`src/rtl/sipo_deserializer_if.sv`:
```
// ---------------------------------------------------------------------------
// sipo_deserializer_if
//   Bundles the serial link and the parallel valid/ready side of the
//   SIPO deserializer.
//   Parameters : N  - word width, CW - bit counter width
//   Signals    : serial_in, sin_valid, frame_start  (serial link, to receiver)
//                data_out, data_valid, data_ready   (parallel word handshake)
//                overrun, overrun_clr               (sticky drop flag / clear)
//                resync, busy, bit_count            (status)
//   Modports   : slave  - the deserializer itself
//                master - the environment (serializer + consumer)
// ---------------------------------------------------------------------------
interface sipo_deserializer_if #(
  parameter int N  = 4,
  parameter int CW = $clog2(N)
) ();
  logic          serial_in;
  logic          sin_valid;
  logic          frame_start;
  logic [N-1:0]  data_out;
  logic          data_valid;
  logic          data_ready;
  logic          overrun;
  logic          overrun_clr;
  logic          resync;
  logic          busy;
  logic [CW-1:0] bit_count;

  modport slave (
    input  serial_in, sin_valid, frame_start, data_ready, overrun_clr,
    output data_out, data_valid, overrun, resync, busy, bit_count
  );

  modport master (
    output serial_in, sin_valid, frame_start, data_ready, overrun_clr,
    input  data_out, data_valid, overrun, resync, busy, bit_count
  );
endinterface

```
`src/rtl/sipo_deserializer.sv`:
```
// ---------------------------------------------------------------------------
// sipo_deserializer
//   Serial-in, parallel-out receiver for an LSB-first framed bit stream.
//   Collects N bits into a word and offers it on a valid/ready interface
//   through a one-word holding register.
//   Ports:
//     clk  - clock, rising edge
//     rst  - synchronous active-high reset
//     bus  - sipo_deserializer_if.slave (serial link, word handshake, status)
// ---------------------------------------------------------------------------
module sipo_deserializer #(
  parameter int N  = 4,
  parameter int CW = $clog2(N)
) (
  input  logic                      clk,
  input  logic                      rst,
  sipo_deserializer_if.slave        bus
);

  typedef enum logic {IDLE, SHIFT} state_t;

  state_t        state_q,  state_d;
  logic [N-1:0]  sreg_q,   sreg_d;
  logic [CW-1:0] cnt_q,    cnt_d;
  logic [N-1:0]  dout_q,   dout_d;
  logic          dvalid_q, dvalid_d;
  logic          ovr_q,    ovr_d;
  logic          resync_q, resync_d;

  // Shift register contents after accepting the current bit; on the Nth bit
  // this is also the completed word.
  logic [N-1:0]  word;
  logic          complete;
  logic          ovr_set;

  assign word = {bus.serial_in, sreg_q[N-1:1]};

  always_ff @(posedge clk) begin
    if (rst) begin
      state_q  <= IDLE;
      sreg_q   <= '0;
      cnt_q    <= '0;
      dout_q   <= '0;
      dvalid_q <= 1'b0;
      ovr_q    <= 1'b0;
      resync_q <= 1'b0;
    end else begin
      state_q  <= state_d;
      sreg_q   <= sreg_d;
      cnt_q    <= cnt_d;
      dout_q   <= dout_d;
      dvalid_q <= dvalid_d;
      ovr_q    <= ovr_d;
      resync_q <= resync_d;
    end
  end

  // Frame FSM: bit capture and word completion.
  always_comb begin
    state_d  = state_q;
    sreg_d   = sreg_q;
    cnt_d    = cnt_q;
    resync_d = 1'b0;
    complete = 1'b0;
    unique case (state_q)
      IDLE: begin
        if (bus.sin_valid && bus.frame_start) begin
          sreg_d  = word;
          cnt_d   = CW'(1);
          state_d = SHIFT;
        end
      end
      SHIFT: begin
        if (bus.sin_valid) begin
          sreg_d = word;
          if (bus.frame_start) begin
            // Restart takes priority even over what would be the Nth bit.
            // Stale bits left in sreg are shifted out before completion.
            resync_d = 1'b1;
            cnt_d    = CW'(1);
          end else if (cnt_q == CW'(N - 1)) begin
            complete = 1'b1;
            cnt_d    = '0;
            state_d  = IDLE;
          end else begin
            cnt_d = cnt_q + CW'(1);
          end
        end
      end
      default: state_d = IDLE;
    endcase
  end

  // Output holding register and overrun flag.
  always_comb begin
    dout_d   = dout_q;
    dvalid_d = dvalid_q;
    ovr_set  = 1'b0;
    if (complete) begin
      // Load when empty, or when the held word leaves on this same edge.
      if (!dvalid_q || bus.data_ready) begin
        dout_d   = word;
        dvalid_d = 1'b1;
      end else begin
        ovr_set = 1'b1;
      end
    end else if (dvalid_q && bus.data_ready) begin
      dvalid_d = 1'b0;
    end
    // A new drop outranks a simultaneous clear.
    if (ovr_set) begin
      ovr_d = 1'b1;
    end else if (bus.overrun_clr) begin
      ovr_d = 1'b0;
    end else begin
      ovr_d = ovr_q;
    end
  end

  assign bus.data_out   = dout_q;
  assign bus.data_valid = dvalid_q;
  assign bus.overrun    = ovr_q;
  assign bus.resync     = resync_q;
  assign bus.busy       = (state_q == SHIFT);
  assign bus.bit_count  = cnt_q;

endmodule

```
`src/flat_wrapper.sv`:
```
// flat-port wrapper written by rule: the top's interface ports become plain ports
module sipo_deserializer_flat 
#(
  parameter int N  = 4,
  parameter int CW = $clog2(N)
)
  (clk, rst, bus_serial_in, bus_sin_valid, bus_frame_start, bus_data_ready, bus_overrun_clr, bus_data_out, bus_data_valid, bus_overrun, bus_resync, bus_busy, bus_bit_count);
  sipo_deserializer_if #(.N(N), .CW(CW)) bus_i ();
  input  logic clk;
  input  logic rst;
  input wire logic [$bits(bus_i.serial_in)-1:0] bus_serial_in;
  input wire logic [$bits(bus_i.sin_valid)-1:0] bus_sin_valid;
  input wire logic [$bits(bus_i.frame_start)-1:0] bus_frame_start;
  input wire logic [$bits(bus_i.data_ready)-1:0] bus_data_ready;
  input wire logic [$bits(bus_i.overrun_clr)-1:0] bus_overrun_clr;
  output wire logic [$bits(bus_i.data_out)-1:0] bus_data_out;
  output wire logic [$bits(bus_i.data_valid)-1:0] bus_data_valid;
  output wire logic [$bits(bus_i.overrun)-1:0] bus_overrun;
  output wire logic [$bits(bus_i.resync)-1:0] bus_resync;
  output wire logic [$bits(bus_i.busy)-1:0] bus_busy;
  output wire logic [$bits(bus_i.bit_count)-1:0] bus_bit_count;
  assign bus_i.serial_in = bus_serial_in;
  assign bus_i.sin_valid = bus_sin_valid;
  assign bus_i.frame_start = bus_frame_start;
  assign bus_i.data_ready = bus_data_ready;
  assign bus_i.overrun_clr = bus_overrun_clr;
  assign bus_data_out = bus_i.data_out;
  assign bus_data_valid = bus_i.data_valid;
  assign bus_overrun = bus_i.overrun;
  assign bus_resync = bus_i.resync;
  assign bus_busy = bus_i.busy;
  assign bus_bit_count = bus_i.bit_count;
  sipo_deserializer #(.N(N), .CW(CW)) u_core (.clk(clk), .rst(rst), .bus(bus_i));
endmodule
```
`config.mk`:
```
export PLATFORM = ihp-sg13g2
export DESIGN_NAME = sipo_deserializer_flat
export DESIGN_NICKNAME = d
export VERILOG_FILES = /design/src/rtl/sipo_deserializer_if.sv /design/src/rtl/sipo_deserializer.sv /design/src/flat_wrapper.sv
export SDC_FILE = /design/constraint.sdc
export NUM_CORES = 1
export LEC_CHECK = 0
export BUFFER_PORTS_ARGS = -buffer_cell sg13g2_buf_2
export CORE_AREA = 18 18 81 84
export DETAILED_ROUTE_END_ITERATION = 12
export DIE_AREA = 0 0 99 102
export GPL_ROUTABILITY_DRIVEN = 0
export PLACE_DENSITY_LB_ADDON = 0.12
export SLEW_MARGIN = 0
export SYNTH_ARGS = -nofsm -noshare
export SYNTH_HDL_FRONTEND = slang
export SYNTH_SLANG_ARGS = --single-unit
```
`constraint.sdc`:
```
create_clock -name clk -period 1.28 [get_ports clk]
set_clock_uncertainty 0.1 [all_clocks]
set_input_delay 0 -clock clk [delete_from_list [all_inputs] [get_ports clk]]
set_output_delay 0 -clock clk [all_outputs]
set_load 0.1 [all_outputs]
```
==> impl_metrics.json, run 1 <==
{
  "wl_metal2_um": 978,
  "clock-sinks": 13,
  "num_vias": 472,
  "final-hold-violation-count": 0,
  "cap_violations": 0,
  "cts_max_level": 1,
  "antenna_found_initial": 0,
  "antennaDiodeCount": 0,
  "synth-seq-cells": 13,
  "drtPass1Iterations": 4,
  "yosys.area.top_type": "dfrbpq_1",
  "crit_family": "buffers and inverters",
  "cts_buffers": 3,
  "setup_violations": 0,
  "grt.total_usage_pct": 2.722,
  "synth_compound_gate_area_share_pct": 6.308,
  "synth_comb_area_leader": "simple AND/OR/NAND/NOR gates",
  "syn-instance-count": 57,
  "drv_fanout": 0,
  "finalMaxSlewViolations": 0,
  "stdcell_count": 97,
  "cts_max_path_buffers": 2,
  "area_delta_synth_final_pct": 35.28,
  "yosys.area.top_type_share_pct": 56.80,
  "worstPathRequired_ps": 1240,
  "synth_seq_area_share_pct": 56.80,
  "slew_headroom_pct": 89.61,
  "nets": 105,
  "taps": 0,
  "fp-row-count": 17,
  "rsz0062_at_grt": "false",
  "post-route-min-period_ps": 1209,
  "wirelength_um": 1821,
  "tns_ps": 0,
  "io_pins": 17,
  "worstSkewPairLatency_ps": 170,
  "critPathMaxStageDelay_ps": 360,
  "path_clk_slew_ps": 80,
  "yosys.area_share.simple_pct": 21.20,
  "initial_core_util_pct": 27.96,
  "fp.coreArea_um2": 4010,
  "grt_overflow": 0,
  "die_h_um": 102,
  "synthMuxAreaShare_pct": 11.33,
  "wl_per_cell_um": 18.77,
  "min-delay-path-class": "register to register",
  "syn_area_um2": 1121,
  "die-width_um": 99,
  "crit_path_end_kind": "register",
  "whs_ps": 247.4,
  "die_area_um2": 10100,
  "cp_slowest_cell": "dlygate4sd3_1",
  "vdd_ir_drop_max_uv": 1750,
  "cts_setup_buffers": 0,
  "first_iter_violations": 11,
  "port_buffers": 16,
  "status": "complete, no violations",
  "first_global_vias": 532,
  "fmax_ghz": 0.8274,
  "placed_cells": 84,
  "power_density_nw_per_um2": 502.6,
  "synthXorXnorAreaFrac_pct": 0,
  "clock-root-buffer": "buf_2",
  "syn_avg_cell_area_um2": 19.67,
  "seqCellArea_um2": 640.5,
  "start_kind": "input pin",
  "grt_pass1_wl_um": 2865,
  "ant_nets": 0,
  "worstMarginPinSlew_ps": 260.4,
  "synth_area_leaders": "dfrbpq_1 (57%), mux2_1 (11%), nor2b_1 (7.3%), a21oi_1 (3.2%), and2_1 (3.2%)",
  "path_cells": "dlygate4sd3_1 > buf_2 > buf_2 > inv_2 > and4_1 > dlygate4sd3_1",
  "cts_tree": "done",
  "wl_metal3_um": 835,
  "critPathBufInv": 5,
  "grt_max_degree": 9,
  "crit_fanout": 8,
  "fin_crit_sh_pct": 94.42,
  "drc": 0,
  "critPathKind": "input pin to register",
  "ys_types": 20,
  "p_leak_uw": 0.1622,
  "multi_input_area_um2": 435.5,
  "yosysWarnings": 1,
  "finalPower_uw": 762.3,
  "wl_metal4_um": 7,
  "worstPathArrival_ps": 1170,
  "fill_cells": 261,
  "drive_gt1_share_pct": 24.74,
  "viasPerCell": 4.866
}
-- cell usage in the layout (no fill, tap or decap) --
cell / n
buf_2: 20
tiehi: 13
dfrbpq_1: 11
nor2b_1: 9
dlygate4sd3_1: 9
mux2_1: 7
and2_1: 4
a21oi_1: 4
nand3_1: 2
nand2b_1: 2
and4_1: 2
inv_1: 2
nor2_1: 2
dfrbpq_2: 2
nor2b_2: 1
nand4_1: 1
inv_2: 1
o21ai_1: 1
a221oi_1: 1
nand2_1: 1
nor3_1: 1
a22oi_1: 1
-- sequential cells by signal, summed over array words and instances, names as in the netlist --
signal,flops
u_core.bus.resync,1
u_core.bus.bit_count,2
u_core.bus.data_out,4
u_core.bus.busy,1
u_core.sreg_q,3
u_core.bus.overrun,1
u_core.bus.data_valid,1
-- path summary, 6_finish.rpt --
path | startpoint | end | slack, ps | cells after the start
min reg2reg | u_core.bus.bit_count[0] | u_core.bus.bit_count[0] | 250 | 2
min | u_core.bus.bit_count[0] | u_core.bus.bit_count[0] | 250 | 2
max | rst | u_core.bus.resync | 70 | 6
max reg2reg | u_core.bus.busy | u_core.bus.overrun | 100 | 4
-- layer usage --
layer   global-route usage [%]  share of wire (%)
Metal2                   6.582                 54
Metal3                   4.496                 46
Metal4                       0               0.38
Metal5                       0                  0
-- where the power goes --
| group | internal [uW] | switching, uW |
|---|---|---|
| registers | 554 | 4.61 |
| clock network | 49.6 | 83.4 |
| logic | 30.7 | 40.2 |
| total | 634 | 128 |
-- area by class of cell --
type	instances	share of cell area (%)
clock buffer	3	1.794
clock inverter	1	0.3589
inverter	2	0.8373
multi-input combinational	39	28.71
sequential	13	42.22
tie	13	6.220
timing repair buffer	26	19.86
-- cell families (layout without fill, tap and decap cells) --
group	count (synthesis)	count (layout)
AO/OA/AOI/OAI	7	7
AND/OR/NAND/NOR	25	25
flip-flops	13	13
multiplexers	7	7
other	1	13
buffers and inverters	4	32
-- per-stage QoR --
| step | instance area (um^2) | worst slack, ps | util [%] |
|---|---|---|---|
| 4_1_cts | 1515 | 30.07 | 37.78 |
| 6_report | 1517 | 71.46 | 37.83 |
| 3_3_place_gp | 1335 | 282.8 | 33.30 |
| 2_1_floorplan | 1212 | 92.25 | - |
| 3_5_place_dp | 1335 | 265.7 | 33.30 |
| 5_1_grt | 1517 | 24.16 | 37.83 |
-- synth_stat cells --
cell type	count
dfrbpq_1	13
nor2b_1	9
mux2_1	7
a21oi_1	4
and2_1	4
and4_1	2
inv_1	2
nand2b_1	2
nand3_1	2
nor2_1	2
a221oi_1	1
a22oi_1	1
buf_1	1
buf_8	1
nand2_1	1
nand4_1	1
nor2b_2	1
nor3_1	1
o21ai_1	1
tiehi	1
-- worst register-to-register path, stage delays in order, from the launching register on --
cell and delay, ps:
dfrbpq_2 230, nor2b_2 160, nand4_1 140, a21oi_1 80
dlygate4sd3_1 370
-- what timing repair did --
item                                    in CTS  in global routing
endpoints found under the hold margin        9                  0
gates resized for setup                      0                  1
endpoints found under the setup margin       0                  1
hold buffers                                 9                  0
Note: power is estimated with default switching activity, not from simulation.
==> run 2, diff against run 1 <==
--- a/config.mk
+++ b/config.mk
@@ -5,6 +5,7 @@
 export SDC_FILE = /design/constraint.sdc
 export NUM_CORES = 1
 export LEC_CHECK = 0
+export ABC_AREA = 1
 export BUFFER_PORTS_ARGS = -buffer_cell sg13g2_buf_2
 export CORE_AREA = 18 18 81 84
 export DETAILED_ROUTE_END_ITERATION = 12
==> run 2 against run 1 <==
Cell count grew 5.2%. Global-route usage barely moved. Register-to-register slack got worse by 20 ps. Critical endpoint is now u_core.bus.overrun. Largest cell class unchanged. Highest routed layer is now Metal3.
==> impl_metrics.json, run 2 <==
{
  "cts_resized": 0,
  "crit_fanout": 7,
  "layout_commonest_cell": "buf_2",
  "largest_register_ffs": 4,
  "worstMarginPinSlew_ps": 217.8,
  "setup_ws_ps": 83.43,
  "r2r_start": "u_core.bus.bit_count[0]",
  "p_leak_uw": 0.1630,
  "worstPathArrival_ps": 1160,
  "slew_headroom_pct": 91.32,
  "placed_area_um2": 1325,
  "fin_crit_sh_pct": 93.48,
  "cts_max_level": 1,
  "syn_area_um2": 1092,
  "critPathBufInv": 1,
  "fp.coreArea_um2": 4010,
  "worstPathRequired_ps": 1250,
  "die-width_um": 99,
  "grt_max_degree": 9,
  "drc": 0,
  "start_kind": "register",
  "power_density_nw_per_um2": 532.1,
  "synth_area_leaders": "dfrbpq_1 (58%), a21oi_1 (6.6%), nor2b_2 (5.8%), nand2_1 (5.3%), nand2b_1 (5.0%)",
  "antennaDiodeCount": 0,
  "critPathMaxStageDelay_ps": 360,
  "rsz0062_at_grt": "false",
  "reg2regPathDepth": 5,
  "first_iter_violations": 14,
  "cp_slowest_cell": "dlygate4sd3_1",
  "grt.total_usage_pct": 2.764,
  "drv_fanout": 0,
  "synth_seq_area_share_pct": 58.31,
  "final_cell_mix": "buf_2 (19), dfrbpq_1 (13), tiehi (13)",
  "crit_path_end_kind": "register",
  "synth-seq-cells": 13,
  "cts_tree": "done",
  "min-delay-path-class": "input pin to register",
  "io_pins": 17,
  "dp_hpwl_um": 1482,
  "synth_most_common_cell": "dfrbpq_1",
  "port_buffers": 16,
  "initial_core_util_pct": 27.24,
  "yosys.area.top_type": "dfrbpq_1",
  "whs_ps": 19.60,
  "synthFlopType": "dfrbpq_1",
  "yosysWarnings": 1,
  "p_sw_uw": 138.1,
  "drive_gt1_share_pct": 25.49,
  "cts_max_path_buffers": 2,
  "p_int_uw": 636.0,
  "cts_buffers": 3,
  "worstSkewPairLatency_ps": 170,
  "num_vias": 457,
  "clock-sinks": 13,
  "finalPower_uw": 774.2,
  "path_clk_slew_ps": 80,
  "area_delta_synth_final_pct": 33.22,
  "ys_types": 15,
  "fp-row-count": 17,
  "crit_family": "buffers and inverters",
  "post-route-min-period_ps": 1197,
  "p_sw_share_pct": 17.84,
  "grt_overflow": 0,
  "tns_ps": 0,
  "ant_nets": 0,
  "synth_commonest_cells": "dfrbpq_1 (13), a21oi_1 (8), inv_1 (8), nand2_1 (8), nand2b_1 (6)",
  "r2r-end": "u_core.bus.overrun",
  "finalMaxSlewViolations": 0,
  "grt_pass1_wl_um": 2966,
  "drtPass1Iterations": 2,
  "setup_violations": 0,
  "syn_avg_cell_area_um2": 17.07,
  "endpoint": "u_core.bus.overrun",
  "nets": 110,
  "vdd_ir_drop_max_uv": 1661,
  "ff2ff_setup_slack_ps": 80,
  "wl_per_cell_um": 18.06,
  "die_area_um2": 10100,
  "antenna_found_initial": 0,
  "fill_cells": 276,
  "post-place-ws_ps": 233.6,
  "syn-instance-count": 64,
  "design_area_um2": 1455,
  "cp-startpoint": "u_core.bus.bit_count[0]",
  "status": "complete, no violations",
  "viasPerCell": 4.480,
  "seq_power_share_pct": 73.1,
  "clkPwrFrac_pct": 17.0,
  "die_h_um": 102,
  "first_global_vias": 500,
  "critPathKind": "register to register",
  "clock-root-buffer": "buf_2",
  "cp_num_cells": 5,
  "final-hold-violation-count": 0,
  "path_cells": "nand2_2 > nor2b_2 > nand3b_1 > a21oi_1 > dlygate4sd3_1",
  "wirelength_um": 1842,
  "fmax_ghz": 0.8357,
  "taps": 0,
  "cap_violations": 0,
  "yosys.area.top_type_share_pct": 58.31,
  "combPwrFrac_pct": 9.9
}
-- run 2: cell types whose count changed after synthesis, sizes merged, moves of 4 or more --
cell,previous run,this run
and2,4,0
mux2,7,0
nand2,1,9
a21oi,4,8
nand2b,2,6
inv,2,8
nor2b,10,5
-- run 2: cell type report --
type	count	area, um^2	area share (%)
inverters	8	43.55	2.993
multi-input cells	42	404.6	27.81
clock buffers	3	27.22	1.870
tie cells	13	94.35	6.484
clock inverters	1	5.443	0.3741
flip-flops and latches	13	636.9	43.77
repair buffers	22	243.1	16.71
-- run 2: how the worst min path moves through the flow --
stage | from | end | slack (ps) | cells after the start
floorplan | rst | u_core.bus.bit_count[0] | -50 | 1
global placement | rst | u_core.bus.busy | 70 | 2
detailed placement | rst | u_core.bus.overrun | 70 | 2
CTS | bus_data_ready | u_core.bus.data_valid | 10 | 4
global route | bus_data_ready | u_core.bus.data_valid | 20 | 4
finish | bus_data_ready | u_core.bus.data_valid | 20 | 4
-- run 2: routing by layer --
layer | part of all wire [%] | track usage [%] | vias to the layer above | routed length [um]
Metal2 | 61 | 7.569 | 174 | 1116
Metal4 | 0 | 0 | 0 | 0
Metal3 | 39 | 3.865 | 0 | 726
Metal1 | - | - | 283 | -
Metal5 | 0 | 0 | - | 0
-- run 2: kinds of logic (layout without fill, tap and decap cells) --
family / Yosys count / after routing / synth area share, %
AND/OR/NAND/NOR: 29 / 29 / 25.75
flip-flops: 13 / 13 / 58.31
AO/OA/AOI/OAI: 12 / 12 / 9.967
buffers and inverters: 8 / 34 / 3.987
other: 1 / 13 / 0.6645
XOR/XNOR: 1 / 1 / 1.329
-- run 2: power groups by stage --
stage,clock network [uW],logic (uW),registers (uW)
after CTS,143,76.8,565
after floorplan,0,26.7,600
after global routing,156,83.8,565
after detailed placement,0,67.6,578
after global placement,0,67.8,578
final,132,76.3,566
-- run 2: through the flow --
stage,instances,util [%]
detailed placement,92,33.03
global route,102,36.29
CTS,102,36.29
floorplan,76,-
finish,102,36.29
global placement,92,33.03
-- run 2: timing repair --
action / 4_1_cts / 5_1_grt
setup buffers: 0 / 0
endpoints found under the hold margin: 6 / 0
hold buffers: 6 / 0
-- run 2: tightest hold or removal path, cell delays in order --
cell	delay, ps
buf_2	50
inv_1	20
nand2_1	100
a21oi_1	90
==> run 3, diff against run 2 <==
==> constraint.sdc (replaced) <==
create_clock -name clk -period 1.28 [get_ports clk]
set_clock_uncertainty 0.1 [all_clocks]
set_input_delay 0.064 -clock clk [delete_from_list [all_inputs] [get_ports clk]]
set_output_delay 0.064 -clock clk [all_outputs]
set_load 0.1 [all_outputs]
==> run 3 against run 2 <==
Worst hold slack lost 2.5 ps. Cell count shrank 2.9%. Critical endpoint unchanged. Non-clock buffer count shrank 3. Sequential power is essentially flat. Largest cell class unchanged.
==> impl_metrics.json, run 3 (synthesized netlist as in run 2, its figures left out) <==
{
  "crit_path_end_kind": "register",
  "finalMaxSlewViolations": 0,
  "cap_violations": 0,
  "setup_violations": 0,
  "whs_ps": 17.06,
  "tns_ps": 0,
  "viasPerCell": 4.576,
  "antennaDiodeCount": 0,
  "slew_headroom_pct": 91.32,
  "fin_crit_sh_pct": 93.55,
  "first_global_vias": 489,
  "status": "complete, no violations",
  "cts_max_path_buffers": 2,
  "layout_commonest_cell": "buf_2",
  "fp.coreArea_um2": 4010,
  "path_clk_slew_ps": 80,
  "largest_register_ffs": 4,
  "cts_tree": "done",
  "taps": 0,
  "critPathKind": "register to register",
  "fmax_ghz": 0.8351,
  "cts_max_level": 1,
  "wl_metal4_um": 2,
  "fp-row-count": 17,
  "initial_core_util_pct": 27.24,
  "worstPathArrival_ps": 1160,
  "drc": 0,
  "vdd_ir_drop_max_uv": 3143,
  "crit_fanout": 7,
  "drtPass1Iterations": 2,
  "grt_overflow": 0,
  "worstMarginPinSlew_ps": 217.8,
  "path_cells": "nand2_2 > nor2b_2 > nand3b_1 > a21oi_1 > dlygate4sd3_1",
  "ant_nets": 0,
  "clock-root-buffer": "buf_2",
  "cp_slowest_cell": "dlygate4sd3_1",
  "final_cell_mix": "buf_2 (19), dfrbpq_1 (13), tiehi (13)",
  "first_iter_violations": 11,
  "io_pins": 17,
  "drv_fanout": 0,
  "grt_max_degree": 9,
  "start_kind": "register",
  "finalPower_uw": 769.1,
  "min_to": "u_core.bus.resync",
  "wl_metal2_um": 1098,
  "power_density_nw_per_um2": 546.9,
  "rsz0062_at_grt": "false",
  "num_vias": 453,
  "highest-signal-layer": "Metal4",
  "ff2ff_setup_slack_ps": 80,
  "port_buffers": 16,
  "die_h_um": 102,
  "holdPathStages": 3,
  "critPathMaxStageDelay_ps": 360,
  "p_leak_uw": 0.1650,
  "wirelength_um": 1824,
  "r2r-end": "u_core.bus.overrun",
  "area_delta_synth_final_pct": 28.74,
  "wl_metal3_um": 723,
  "grt.total_usage_pct": 2.712,
  "min-delay-path-class": "input pin to register",
  "worstHoldStart": "bus_sin_valid",
  "drive_gt1_share_pct": 26.26,
  "die_area_um2": 10100,
  "cts_resized": 0,
  "cp-startpoint": "u_core.bus.bit_count[0]",
  "clock-sinks": 13,
  "cts_buffers": 3,
  "wl_per_cell_um": 18.42,
  "worstPathRequired_ps": 1250,
  "grt_pass1_wl_um": 2887,
  "worstSkewPairLatency_ps": 170,
  "r2r_start": "u_core.bus.bit_count[0]",
  "post-route-min-period_ps": 1197,
  "final-hold-violation-count": 0,
  "antenna_found_initial": 0,
  "die-width_um": 99,
  "dp_hpwl_um": 1482,
  "nets": 107,
  "reg2regPathDepth": 5
}
run 3: cell count changes in the layout (fill, tap and decap cells not counted), sizes merged:
cell | before | now
dlygate4sd3 | 6 | 3
run 3: report_power, final:
| part | switching [uW] | internal (uW) | total [uW] |
|---|---|---|---|
| Sequential | 6.15 | 560 | 566 |
| Clock | 82.3 | 49.5 | 132 |
| Combinational | 49.4 | 21.5 | 70.9 |
| Total | 138 | 631 | 769 |
run 3: cell type report:
cell class              instances  area [um^2]
fillers                       279         2604
flip-flops and latches         13        636.9
multi-input cells              42        404.6
repair buffers                 19        194.1
tie cells                      13        94.35
inverters                       8        43.55
clock buffers                   3        27.22
clock inverters                 1        5.443
run 3: timing repair:
action | CTS | global route
hold buffers | 3 | 0
endpoints found under the hold margin | 6 | 0
setup buffers | 0 | 0
run 3: worst max-delay path by stage:
| stage | endpoint | slack, ps |
|---|---|---|
| finish | u_core.bus.overrun | 80 |
| CTS | u_core.bus.overrun | 80 |
| global route | u_core.bus.overrun | 20 |
| detailed placement | u_core.bus.data_out[0] | 230 |
| global placement | u_core.bus.data_out[2] | 280 |
| floorplan | u_core.bus.data_out[0] | 20 |
run 3: per-layer routing:
layer   vias up  GRT usage [%]
Metal1      277              -
Metal3        2          3.790
Metal4        0              0
Metal2      174          7.428
Metal5        -              0
run 3: worst max-delay path: cells and delay by family, from the launching register on:
kind / cells / cell delay, ps
AO/OA/AOI/OAI: 1 / 70
buffers and inverters: 1 / 360
flip-flops: 1 / 240
AND/OR/NAND/NOR: 3 / 310
run 3: stage by stage:
stage          worst slack, ps  cell area (um^2)  util, %  std cells
2_1_floorplan            21.58              1179        -         76
3_3_place_gp             280.1              1325    33.03         92
3_5_place_dp             233.6              1325    33.03         92
4_1_cts                  76.22              1406    35.07         99
5_1_grt                  17.74              1406    35.07         99
6_report                 82.56              1406    35.07         99
